<file path="config.mk">
export PLATFORM = ihp-sg13g2
export DESIGN_NAME = exec_controller
export DESIGN_NICKNAME = d
export VERILOG_FILES = /design/src/rtl/exec_controller.sv
export SDC_FILE = /design/constraint.sdc
export NUM_CORES = 1
export LEC_CHECK = 0
export BUFFER_PORTS_ARGS = -buffer_cell sg13g2_buf_2
export CORE_MARGIN = 24
export CORE_UTILIZATION = 36
export CTS_CLUSTER_DIAMETER = 150
export DETAILED_ROUTE_END_ITERATION = 7
export GPL_TIMING_DRIVEN = 0
export PLACE_DENSITY = 0.65
export SLEW_MARGIN = 20
export SYNTH_ARGS = -nofsm -noshare
export SYNTH_HDL_FRONTEND = slang
export SYNTH_SLANG_ARGS = --single-unit
</file>
<file path="constraint.sdc">
create_clock -name clock -period 1.3 [get_ports clock]
set_input_delay 0.065 -clock clock [delete_from_list [all_inputs] [get_ports clock]]
set_output_delay 0.065 -clock clock [all_outputs]
set_load 0.05 [all_outputs]
</file>
<file path="src/rtl/exec_controller.sv">
// Execution controller: run / halt / multi-step sequencing of the core clock enable plus an enabled-cycle counter.
// PC breakpoint support (BREAK state, resume mask) is compiled in only when CTRL_BREAKPOINT_EN is defined.
module exec_controller #(
    parameter int unsigned STEP_CYCLES = 1,
    parameter int unsigned COUNT_W     = 32,
    parameter bit          RESET_RUN   = 1'b0
) (
    input  logic               clock,
    input  logic               reset,
    input  logic               run_req,
    input  logic               step_req,
    input  logic               halt_req,
    input  logic               bp_valid,
    input  logic [31:0]        bp_addr,
    input  logic [31:0]        pc,
    input  logic               cnt_clr,
    output logic               cpu_en,
    output logic [1:0]         state,
    output logic               halted,
    output logic [COUNT_W-1:0] cycle_count
);

    typedef enum logic [1:0] {
        S_HALT  = 2'd0,
        S_RUN   = 2'd1,
        S_STEP  = 2'd2,
        S_BREAK = 2'd3
    } state_t;

    localparam state_t     RESET_STATE = RESET_RUN ? S_RUN : S_HALT;
    localparam logic [7:0] STEP_LOAD   = 8'(STEP_CYCLES);

    state_t             r_state;
    state_t             w_state_nxt;
    logic               r_run_q;
    logic               r_step_q;
    logic               r_halt_q;
    logic [7:0]         r_step_cnt;
    logic [7:0]         w_step_cnt_nxt;
    logic [COUNT_W-1:0] r_cycle_count;
    logic               w_run_ev;
    logic               w_step_ev;
    logic               w_halt_ev;
    logic               w_bp_hit;
    logic               w_resume_set;

    // A held request level yields exactly one event on its first cycle.
    assign w_run_ev  = run_req  & ~r_run_q;
    assign w_step_ev = step_req & ~r_step_q;
    assign w_halt_ev = halt_req & ~r_halt_q;

    always_ff @(posedge clock or negedge reset) begin
        if (!reset) begin
            r_run_q  <= 1'b0;
            r_step_q <= 1'b0;
            r_halt_q <= 1'b0;
        end else begin
            // NOTE: sequential state uses non-blocking assignments so every register samples pre-edge values.
            r_run_q  <= run_req;
            r_step_q <= step_req;
            r_halt_q <= halt_req;
        end
    end

`ifdef CTRL_BREAKPOINT_EN
    logic        r_resume_mask;
    logic [31:0] r_bp_addr_q;

    assign w_bp_hit = bp_valid & (pc == bp_addr) & ~r_resume_mask;

    // The mask lets the core leave a breakpoint PC once; it drops as soon as the PC moves or the target changes.
    always_ff @(posedge clock or negedge reset) begin
        if (!reset) begin
            r_resume_mask <= 1'b0;
            r_bp_addr_q   <= '0;
        end else begin
            r_bp_addr_q <= bp_addr;
            if (w_resume_set) begin
                r_resume_mask <= 1'b1;
            end else if ((pc != bp_addr) || (bp_addr != r_bp_addr_q)) begin
                r_resume_mask <= 1'b0;
            end
        end
    end
`else
    wire w_unused_bp = &{1'b0, bp_valid, bp_addr, pc, w_resume_set};

    assign w_bp_hit = 1'b0;
`endif

    always_comb begin
        // NOTE: every combinational output gets a default first so no path can infer a latch.
        w_state_nxt    = r_state;
        w_step_cnt_nxt = r_step_cnt;
        w_resume_set   = 1'b0;
        case (r_state)
            S_HALT: begin
                if (!w_halt_ev) begin
                    if (w_step_ev) begin
                        w_state_nxt    = S_STEP;
                        w_step_cnt_nxt = STEP_LOAD;
                    end else if (w_run_ev) begin
                        w_state_nxt = S_RUN;
                    end
                end
            end
            S_RUN: begin
                if (w_halt_ev) begin
                    w_state_nxt = S_HALT;
                end else if (w_bp_hit) begin
                    w_state_nxt = S_BREAK;
                end else if (w_step_ev) begin
                    w_state_nxt    = S_STEP;
                    w_step_cnt_nxt = STEP_LOAD;
                end
            end
            S_STEP: begin
                w_step_cnt_nxt = r_step_cnt - 8'd1;
                if (w_halt_ev || (r_step_cnt == 8'd1)) begin
                    w_state_nxt = S_HALT;
                end
            end
            default: begin
                if (w_halt_ev) begin
                    w_state_nxt = S_HALT;
                end else if (w_step_ev) begin
                    w_state_nxt    = S_STEP;
                    w_step_cnt_nxt = STEP_LOAD;
                    w_resume_set   = 1'b1;
                end else if (w_run_ev) begin
                    w_state_nxt  = S_RUN;
                    w_resume_set = 1'b1;
                end
            end
        endcase
    end

    always_ff @(posedge clock or negedge reset) begin
        if (!reset) begin
            r_state    <= RESET_STATE;
            r_step_cnt <= 8'd0;
        end else begin
            r_state    <= w_state_nxt;
            r_step_cnt <= w_step_cnt_nxt;
        end
    end

    // The breakpoint instruction must not execute, so a hit gates the enable in the same cycle.
    assign cpu_en = ((r_state == S_RUN) & ~w_bp_hit) | (r_state == S_STEP);
    assign state  = r_state;
    assign halted = (r_state == S_HALT) | (r_state == S_BREAK);

    always_ff @(posedge clock or negedge reset) begin
        if (!reset) begin
            r_cycle_count <= '0;
        end else if (cnt_clr) begin
            r_cycle_count <= '0;
        end else if (cpu_en && (r_cycle_count != '1)) begin
            r_cycle_count <= r_cycle_count + 1'b1;
        end
    end

    assign cycle_count = r_cycle_count;

endmodule

</file>
==> results of run 1 <==
-- cell type report --
| class | instances | area, µm² | area share, % |
|---|---|---|---|
| clock buffer | 13 | 160 | 2.83 |
| inverter | 12 | 70.8 | 1.26 |
| buffer | 6 | 76.2 | 1.35 |
| sequential | 45 | 2240 | 39.8 |
| timing repair buffer | 105 | 965 | 17.1 |
| clock inverter | 3 | 16.3 | 0.290 |
| multi-input combinational | 200 | 2100 | 37.3 |
-- how the worst max path moves through the flow --
| stage | from | cells after the start | endpoint |
|---|---|---|---|
| 2_1_floorplan | state[0]$_DFFE_PN0P_ | 7 | cycle_count[26]$_DFFE_PN0P_ |
| 3_3_place_gp | cycle_count[9]$_DFFE_PN0P_ | 6 | cycle_count[26]$_DFFE_PN0P_ |
| 3_5_place_dp | cycle_count[12]$_DFFE_PN0P_ | 7 | cycle_count[26]$_DFFE_PN0P_ |
| 4_1_cts | cycle_count[10]$_DFFE_PN0P_ | 7 | cycle_count[26]$_DFFE_PN0P_ |
| 5_1_grt | cycle_count[13]$_DFFE_PN0P_ | 9 | cycle_count[23]$_DFFE_PN0P_ |
| 6_report | cycle_count[7]$_DFFE_PN0P_ | 8 | cycle_count[23]$_DFFE_PN0P_ |
-- worst reg2reg max path: cells and delay by family (launching register included) --
family                 cells  stage delay, ns
AOI/OAI and AO/OA          2            0.24
DFF                        1            0.19
buffers and inverters      3            0.27
and+or+nand+nor            3            0.50
-- per-stage QoR --
step                utilization, %  cell area (µm²)
finish                        48.7             5640
detailed placement            41.8             4840
floorplan                        -             4360
global placement              40.9             4730
global route                  48.7             5640
CTS                           45.9             5310
-- per-layer routing --
layer,global-route usage (%),share of wire (%)
Metal2,13.5,57
Metal3,8.14,42
Metal4,0,1.7
Metal5,0,0
-- report_power, final --
part / internal, mW / switching [mW] / total [mW]
registers: 2.10 / 0.0859 / 2.19
clock network: 0.296 / 0.330 / 0.626
logic: 0.228 / 0.449 / 0.677
-- cells by family (layout without fill, tap and decap cells) --
| kind of cell | after synthesis | in the layout | share of synthesized area, % |
|---|---|---|---|
| muxes | 12 | 12 | 5.04 |
| DFF | 45 | 45 | 51.0 |
| AOI/OAI and AO/OA | 37 | 37 | 7.89 |
| buffers and inverters | 19 | 139 | 2.94 |
| and+or+nand+nor | 149 | 149 | 32.5 |
| xor gates and xnor gates | 2 | 2 | 0.672 |
-- timing repair --
item	CTS	global route
gates resized for setup	22	25
endpoints found under the hold margin	3	0
setup buffers	21	26
gates cloned	0	0
pin swaps	15	18
setup endpoints to repair	30	30
hold buffers	3	0
-- flip-flops by register name (all words and copies together) (netlist names) --
register and cells:
state 2, r_step_q 1, cycle_count 32, r_run_q 1
r_halt_q 1, r_step_cnt 8
-- layout by cell type, fill, tap and decap left out, types with 12 or more instances in the layout --
cell type / n
a21oi_1: 12
buf_1: 57
buf_2: 49
dfrbpq_1: 23
dfrbpq_2: 22
inv_1: 14
mux2_1: 12
nand2_1: 18
nand3_1: 19
nand4_1: 14
nor2_1: 25
nor2b_1: 17
o21ai_1: 19
==> metrics, run 1 <==
clock skew=0.00562 ns; Max-slew headroom=88.9%; Synth Instances=264; drt drc=0; NumNets Final=450; via density per instance=5.79; Setup crit end kind=flop; GP Congestion=0.481; Metal3 WL=3950 µm; peak per-stage delay on the critical path=0.19 ns; Avg Cell Area, Syn=about 16 µm²; largest net degree at the start of global routing=9; IR Drop Worst-Case VDD=0.00908 V; RR Startpoint=cycle_count[7]$_DFFE_PN0P_; total CTS buffers=9; final hold slack=0.116 ns; Seq/Total Area, Yosys=about half; Total Wirelength=9490 µm; failing checks=setup timing; Core Region=0.0116 mm²; Crit-path slowest cell=dfrbpq_2; max cap viols=0; Iteration-0 DRC Markers=80; Metal2 WL=between 5000 and 6000 µm; RSZ-0062 raised after global routing=true; Starting Density=37.3%; total track usage=approximately 5.3%; Placed Cells=between 300 and 400; # fillers=681; Least-Margin Pin Slew=approximately 0.28 ns; # IOs=107; Setup TNS=-0.0301 ns; Critical Path, Cell by Cell=nand4_1, nor4_2, nand4_1, buf_2, buf_8, buf_16, o21ai_1, a21oi_2; final hold viol count=0; max-fanout violation count=0; crit-path leading delay family=simple AND/OR/NAND/NOR gates; ys flop type=dfrbpq_1; Layout area overhead=30.4%; crit share post-route=102%; H-tree depth=3; pre-CTS WS=-0.547 ns; FF-to-FF path depth=8; startpoint types=flop; ANT cells=0; Tot Pwr=3.49 mW; FF-to-FF setup slack=-0.03 ns; status=finished with violations; Area contributors post-synth=dfrbpq_1 51%, mux2_1 5.0%, nor2_1 4.4%; WHS Path Cells=4; Final setup viols=1; top-count cell post-synth=dfrbpq_1; Die Wd=158 µm; Crit path arrival time=~1.4 ns; Post-Syn Area=0.00432 mm²; Hold WC Path Type=in2reg; Buf+Inv Stages, Crit Path=3; gr ovfl total=0; CP most frequent cell=nand4_1; Hold Crit Start=cnt_clr; IO buf count=41; Reg clk slew, reported paths=0.05 ns; Setup CP Type=reg2reg; Rows=28; flops & latches, synth=45; number of routed nets with antenna violations=0; Syn. warnings=1; number of detailed-route iterations in the first pass=4; crit-path max FO=8; via count=~2.2k; routed wl Metal4=roughly 160 µm; minimum clock period=1.33 ns; leading area contributor after synthesis=dfrbpq_1; Post-Layout Cell Count=384; Reg-to-Reg End=cycle_count[23]$_DFFE_PN0P_; area fraction of the dominant cell type after synthesis=slightly above 50%; leakage power=400 nW; Avg WL per Cell=24.7 µm; hold path endpoint=cycle_count[30]$_DFFE_PN0P_; tapcell count=0; most frequent cells after synthesis=45 x dfrbpq_1, 26 x nor2_1, 23 x nand2_1; post-synth net total=335; CP Data Required Time=1.41 ns; antenna violations before repair=0; CTS sink cnt=45; max-slew violation count=0; Clk Latency, worst-skew pair=0.24 ns; full die area=0.0248 mm²; Root Driver=buf_4; layout cell share with drive strength beyond 1=30.2%; CTS tree=done; number of global-route vias before repair=2166; CTS max path bufs=2; setup ws final=-0.0301 ns; first-pass GRT wire length=14400 µm; hpwl dp=6720 µm; Cell variety after synth=30; Cell Pwr Density=roughly 620 mW/mm²; die height=158 µm; fmax=752 MHz
Note: power is estimated with default switching activity, not from simulation.
==> run 2: changes to the inputs <==
Settings changed: PLACE_DENSITY 0.65 to 0.63.
Clock period 1.3 ns to 1.47 ns, I/O delays scaled along.
==> run 2 against run 1 <==
The flow now finishes without violations. Die area stayed put. Worst setup slack better by 0.082 ns. Fmax is 6.2% lower. Critical path depth is 1 higher. Cell area is 7.6% lower. Clock skew is 0.0038 ns higher. Count of clock-buffer cells in the layout is 4 lower. Flip-flop and latch count stayed put. First-iteration DRC count is 38% higher. Worst hold slack better by 0.0074 ns. Critical endpoint is now cycle_count[26]$_DFFE_PN0P_.
==> metrics, run 2 (same netlist as run 1, synthesis figures left out) <==
crit share post-route=96.5% (-5.8 points); Setup TNS=0 ns (+0.0301 ns); Max-slew headroom=89.3% (+0.35 points); RR Startpoint=cycle_count[13]$_DFFE_PN0P_; Final Cell Area=0.00521 mm² (-7.6%); Setup crit end kind=flop; max cap viols=0 (unchanged); Reg clk slew, reported paths=0.05 ns (about the same); CTS max path bufs=2 (unchanged); Least-Margin Pin Slew=0.269 ns (-0.00881 ns); most frequent cells in the layout=47 x buf_2, 33 x dfrbpq_1, 30 x buf_1; full die area=0.0248 mm² (unchanged); Iteration-0 DRC Markers=110 (+38%); die height=158 µm (unchanged); FF-to-FF path depth=9 (+1); Avg WL per Cell=25.8 µm (+4.5%); final hold viol count=0 (unchanged); Total Wirelength=9090 µm (-4.2%); CTS tree=done; hpwl dp=6750 µm (+0.38%); ANT cells=0 (unchanged); Die Wd=158 µm (unchanged); total track usage=4.98% (-0.27 points); net switching power=0.760 mW (-12%); crit-path max FO=8 (unchanged); max-slew violation count=0 (unchanged); Cell Pwr Density=585 mW/mm² (-5.6%); capture point of the worst path=cycle_count[26]$_DFFE_PN0P_; status=finished clean; Core Region=0.0116 mm² (unchanged); setup ws final=0.0519 ns (+0.0819 ns); largest net degree at the start of global routing=9 (unchanged); CP Data Required Time=1.58 ns (+0.17 ns); via count=2143 (-3.7%); commonest non-fill, non-tap cell in the layout=buf_2; IR Drop Worst-Case VDD=0.00407 V (-55%); clock share of power=16.7% (-1.2 points); max-fanout violation count=0 (unchanged); Clk Latency, worst-skew pair=0.24 ns (about the same); clock skew=0.00938 ns (+0.00376 ns); number of detailed-route iterations in the first pass=4 (unchanged); antenna violations before repair=0 (unchanged); fmax=705 MHz (-6.2%); via density per instance=6.09 (+5.1%); Setup CP Type=reg2reg; Crit path arrival time=1.53 ns (+0.09 ns); max FFs per register=32 (unchanged); tapcell count=0 (unchanged); critical path startpoint=cycle_count[13]$_DFFE_PN0P_; Final setup viols=0 (-1); Layout area overhead=20.6%; FF-to-FF setup slack=0.05 ns (+0.08 ns); Rows=28 (unchanged); IO buf count=41 (unchanged); Hold WC Path Type=in2reg; leakage power=417 nW (+4.4%); final hold slack=0.123 ns (+0.00742 ns); sequential power share=63.5% (+0.8 points); drt drc=0 (unchanged); CTS sink cnt=45 (unchanged); Tot Pwr=3.05 mW (-13%); Starting Density=37.3% (unchanged); Gate power share=19.8% (+0.4 points); Root Driver=buf_4; NumNets Final=422 (-6.2%); placed cell area=0.00482 mm² (-0.45%); pre-CTS WS=-0.363 ns (+0.184 ns); minimum clock period=1.42 ns (+0.0881 ns); number of global-route vias before repair=2172 (+0.28%); total CTS buffers=9 (unchanged); number of routed nets with antenna violations=0 (unchanged); gr ovfl total=0 (unchanged); H-tree depth=3 (unchanged); layout cell share with drive strength beyond 1=24.4% (-5.8 points); Power Internal=2.29 mW (-13%); # IOs=107 (unchanged); startpoint types=flop; Reg-to-Reg End=cycle_count[26]$_DFFE_PN0P_; Switching Share=24.9% (+0.16 points); first-pass GRT wire length=13800 µm (-3.9%); GP Congestion=0.494 (+2.7%)
-- run 2: layer usage --
metal   wire length (µm)  track usage [%]  up-vias  part of all wire (%)
Metal3              4060             7.83       39                    45
Metal5                 0                0        -                     0
Metal4               198            0.112        0                   2.2
Metal2              4830             12.5      965                    53
Metal1                 -                -     1139                     -
-- run 2: worst min-delay path by stage --
stage,from,endpoint,cells after the start
finish,cnt_clr,cycle_count[3]$_DFFE_PN0P_,3
CTS,cnt_clr,cycle_count[1]$_DFFE_PN0P_,3
global placement,run_req,r_run_q$_DFF_PN0_,1
floorplan,halt_req,r_halt_q$_DFF_PN0_,0
detailed placement,run_req,r_run_q$_DFF_PN0_,1
global route,cnt_clr,cycle_count[1]$_DFFE_PN0P_,3
-- run 2: what timing repair did --
item | in CTS | in global routing
setup buffers | 9 | 9
hold buffers | 3 | 0
endpoints found under the setup margin | 19 | 25
endpoints found under the hold margin | 3 | 0
resized for setup | 7 | 9
cloned | 0 | 0
pin swaps | 5 | 7
-- run 2: final cells by class --
| class | count | area [µm²] |
|---|---|---|
| fillers | 724 | 6370 |
| flip-flops and latches | 45 | 2230 |
| multi-input cells | 200 | 2030 |
| repair buffers | 76 | 677 |
| clock buffers | 9 | 131 |
| inverters | 12 | 70.8 |
| plain buffers | 7 | 59.9 |
| clock inverters | 3 | 16.3 |
-- run 2: critical path, stage by stage (launching register included) --
cell      delay, ns
dfrbpq_1       0.23
nand4_1        0.16
buf_1          0.11
nor4_2         0.16
nand4_1        0.15
buf_2          0.11
buf_4          0.07
buf_4          0.09
or3_1          0.13
a21oi_1        0.07
-- run 2: metrics by stage --
| step | cells | utilization [%] |
|---|---|---|
| final | 352 | 45.0 |
| after global routing | 352 | 45.0 |
| after CTS | 343 | 44.1 |
| after detailed placement | 319 | 41.6 |
| after global placement | 305 | 40.7 |
| after floorplan | 264 | - |
-- run 2: power groups by stage --
stage	logic (mW)	clock network, mW	registers [mW]
6_report	0.603	0.509	1.93
5_1_grt	0.667	0.571	1.95
4_1_cts	0.612	0.525	1.93
3_5_place_dp	0.570	0	1.96
3_3_place_gp	0.550	0	1.95
2_1_floorplan	0.327	0	2.01
==> run 3: changes to the inputs <==
==> constraint.sdc (replaced) <==
create_clock -name clock -period 1.47 [get_ports clock]
set_input_delay 0.0735 -clock clock [delete_from_list [all_inputs] [get_ports clock]]
set_output_delay 0.0735 -clock clock [all_outputs]
set_load 0.02 [all_outputs]
==> run 3 against run 2 <==
Final cell count increased by 2.8%. Global-route usage increased by 0.057 points. Sequential share of layout area fell by 0.68 points. Total power is 1.5% lower. Worst hold slack worse by 0.11 ns. First-iteration DRC count increased by 35%. Non-clock buffer count increased by 6. Die area unchanged. Cell area is 1.5% higher. Clock power grew 11%. Largest cell class unchanged.
==> metrics, run 3 (same netlist as run 1, synthesis figures left out) <==
final hold slack=0.0144 ns (-0.109 ns); max cap viols=0 (unchanged); Rows=28 (unchanged); Clk Latency, worst-skew pair=0.25 ns (about the same); Layout area overhead=22.4%; Metal2 WL=4710 µm (-2.4%); leakage power=415 nW (-0.47%); NumNets Final=428 (+1.4%); routed wl Metal4=221 µm (+12%); Metal3 WL=4180 µm (+3.0%); CTS tree=done; number of global-route vias before repair=2104 (-3.1%); full die area=0.0248 mm² (unchanged); number of routed nets with antenna violations=0 (unchanged); IR Drop Worst-Case VDD=0.00609 V (+50%); antenna violations before repair=0 (unchanged); peak per-stage delay on the critical path=0.22 ns (about the same); CP Data Required Time=1.60 ns (+0.02 ns); ANT cells=0 (unchanged); Root Driver=buf_4; GP Congestion=0.473 (-4.3%); via count=2191 (+2.2%); Setup TNS=0 ns (unchanged); clock skew=0.0113 ns (+0.00195 ns); Total Wirelength=9130 µm (+0.42%); Iteration-0 DRC Markers=149 (+35%); crit-path max FO=7 (-1); Setup crit end kind=flop; placed cell area=0.00480 mm² (-0.45%); CTS max path bufs=2 (unchanged); hpwl dp=6690 µm (-0.80%); Crit-path slowest cell=dfrbpq_2; FF-to-FF setup slack=0.10 ns (+0.05 ns); Least-Margin Pin Slew=0.280 ns (+0.0110 ns); Hold WC Path Type=in2async; commonest non-fill, non-tap cell in the layout=buf_2; final hold viol count=0 (unchanged); Reg clk slew, reported paths=0.05 ns (about the same); Avg WL per Cell=25.2 µm (-2.4%); Die Wd=158 µm (unchanged); drt drc=0 (unchanged); layout cell share with drive strength beyond 1=23.8% (-0.67 points); IO buf count=41 (unchanged); most frequent cells in the layout=47 x buf_2, 39 x buf_1, 34 x dfrbpq_1; Starting Density=37.3% (unchanged); largest net degree at the start of global routing=9 (unchanged); tapcell count=0 (unchanged); Final setup viols=0 (unchanged); Final Cell Area=0.00529 mm² (+1.5%); # IOs=107 (unchanged); max-fanout violation count=0 (unchanged); gr ovfl total=0 (unchanged); first-pass GRT wire length=13700 µm (-0.73%); Crit path arrival time=1.50 ns (-0.03 ns); H-tree depth=3 (unchanged); max-slew violation count=0 (unchanged); crit share post-route=93.1% (-3.4 points); Critical Path, Cell by Cell=nand4_1, buf_2, buf_1, buf_1, or3_2, or2_1, nor3_1, mux2_1; total track usage=5.04% (+0.057 points); fmax=731 MHz (+3.6%); CTS sink cnt=45 (unchanged); CP most frequent cell=buf_1; number of detailed-route iterations in the first pass=4 (unchanged); Cell Pwr Density=567 mW/mm² (-3.0%); total CTS buffers=9 (unchanged); Max-slew headroom=88.8% (-0.44 points); via density per instance=6.05 (-0.58%); startpoint types=flop; Setup CP Type=reg2reg; die height=158 µm (unchanged); Core Region=0.0116 mm² (unchanged); minimum clock period=1.37 ns (-0.0499 ns); max FFs per register=32 (unchanged); status=finished clean
-- run 3: final timing paths --
check,startpoint,end,depth (start not counted)
min reg2reg,r_step_cnt[3]$_DFFE_PN0P_,r_step_cnt[3]$_DFFE_PN0P_,2
min,reset,state[1]$_DFFE_PN0P_,1
max reg2reg,cycle_count[7]$_DFFE_PN0P_,cycle_count[18]$_DFFE_PN0P_,8
max,cycle_count[7]$_DFFE_PN0P_,cycle_count[18]$_DFFE_PN0P_,8
max in group asynchronous,reset,r_step_cnt[7]$_DFFE_PN0P_,3
min in group clock,cnt_clr,cycle_count[1]$_DFFE_PN0P_,3
-- run 3: repair_timing --
item / in CTS / in global routing
resized for setup: 4 / 17
pin swaps: 3 / 9
setup buffers: 10 / 14
setup endpoints to repair: 17 / 17
hold buffers: 3 / 0
endpoints found under the hold margin: 3 / 0
-- run 3: through the flow --
| stage | power [mW] | std cells | setup slack [ns] | util (%) |
|---|---|---|---|---|
| 4_1_cts | 3.02 | 348 | 0.00170 | 44.3 |
| 5_1_grt | 3.14 | 362 | -0.00217 | 45.7 |
| 6_report | 3.00 | 362 | 0.102 | 45.7 |
| 2_1_floorplan | 2.23 | 264 | 0.0247 | - |
| 3_5_place_dp | 2.41 | 319 | -0.297 | 41.4 |
| 3_3_place_gp | 2.40 | 305 | -0.148 | 40.6 |
-- run 3: power breakdown --
part / switching (mW) / total [mW] / internal (mW)
Combinational: 0.302 / 0.502 / 0.199
Sequential: 0.0791 / 1.93 / 1.86
Clock: 0.302 / 0.564 / 0.262
-- run 3: cell type report --
class,instances,area (µm²)
plain buffers,7,59.9
flip-flops and latches,45,2220
fillers,710,6290
clock buffers,13,160
repair buffers,82,737
multi-input cells,200,2030
clock inverters,3,16.3
inverters,12,67.1
-- run 3: layer usage --
layer	up-vias	global-route usage (%)	part of all wire (%)
Metal1	1158	-	-
Metal2	988	12.3	52
Metal3	43	8.30	46
Metal4	2	0	2.4
Metal5	-	0	0.077
-- run 3: worst max-delay path: cells and delay by family (launching register included) --
kind / cells / cell delay, ns
mux: 1 / 0.18
buf+inv: 3 / 0.26
simple gates: 4 / 0.60
flops: 1 / 0.22
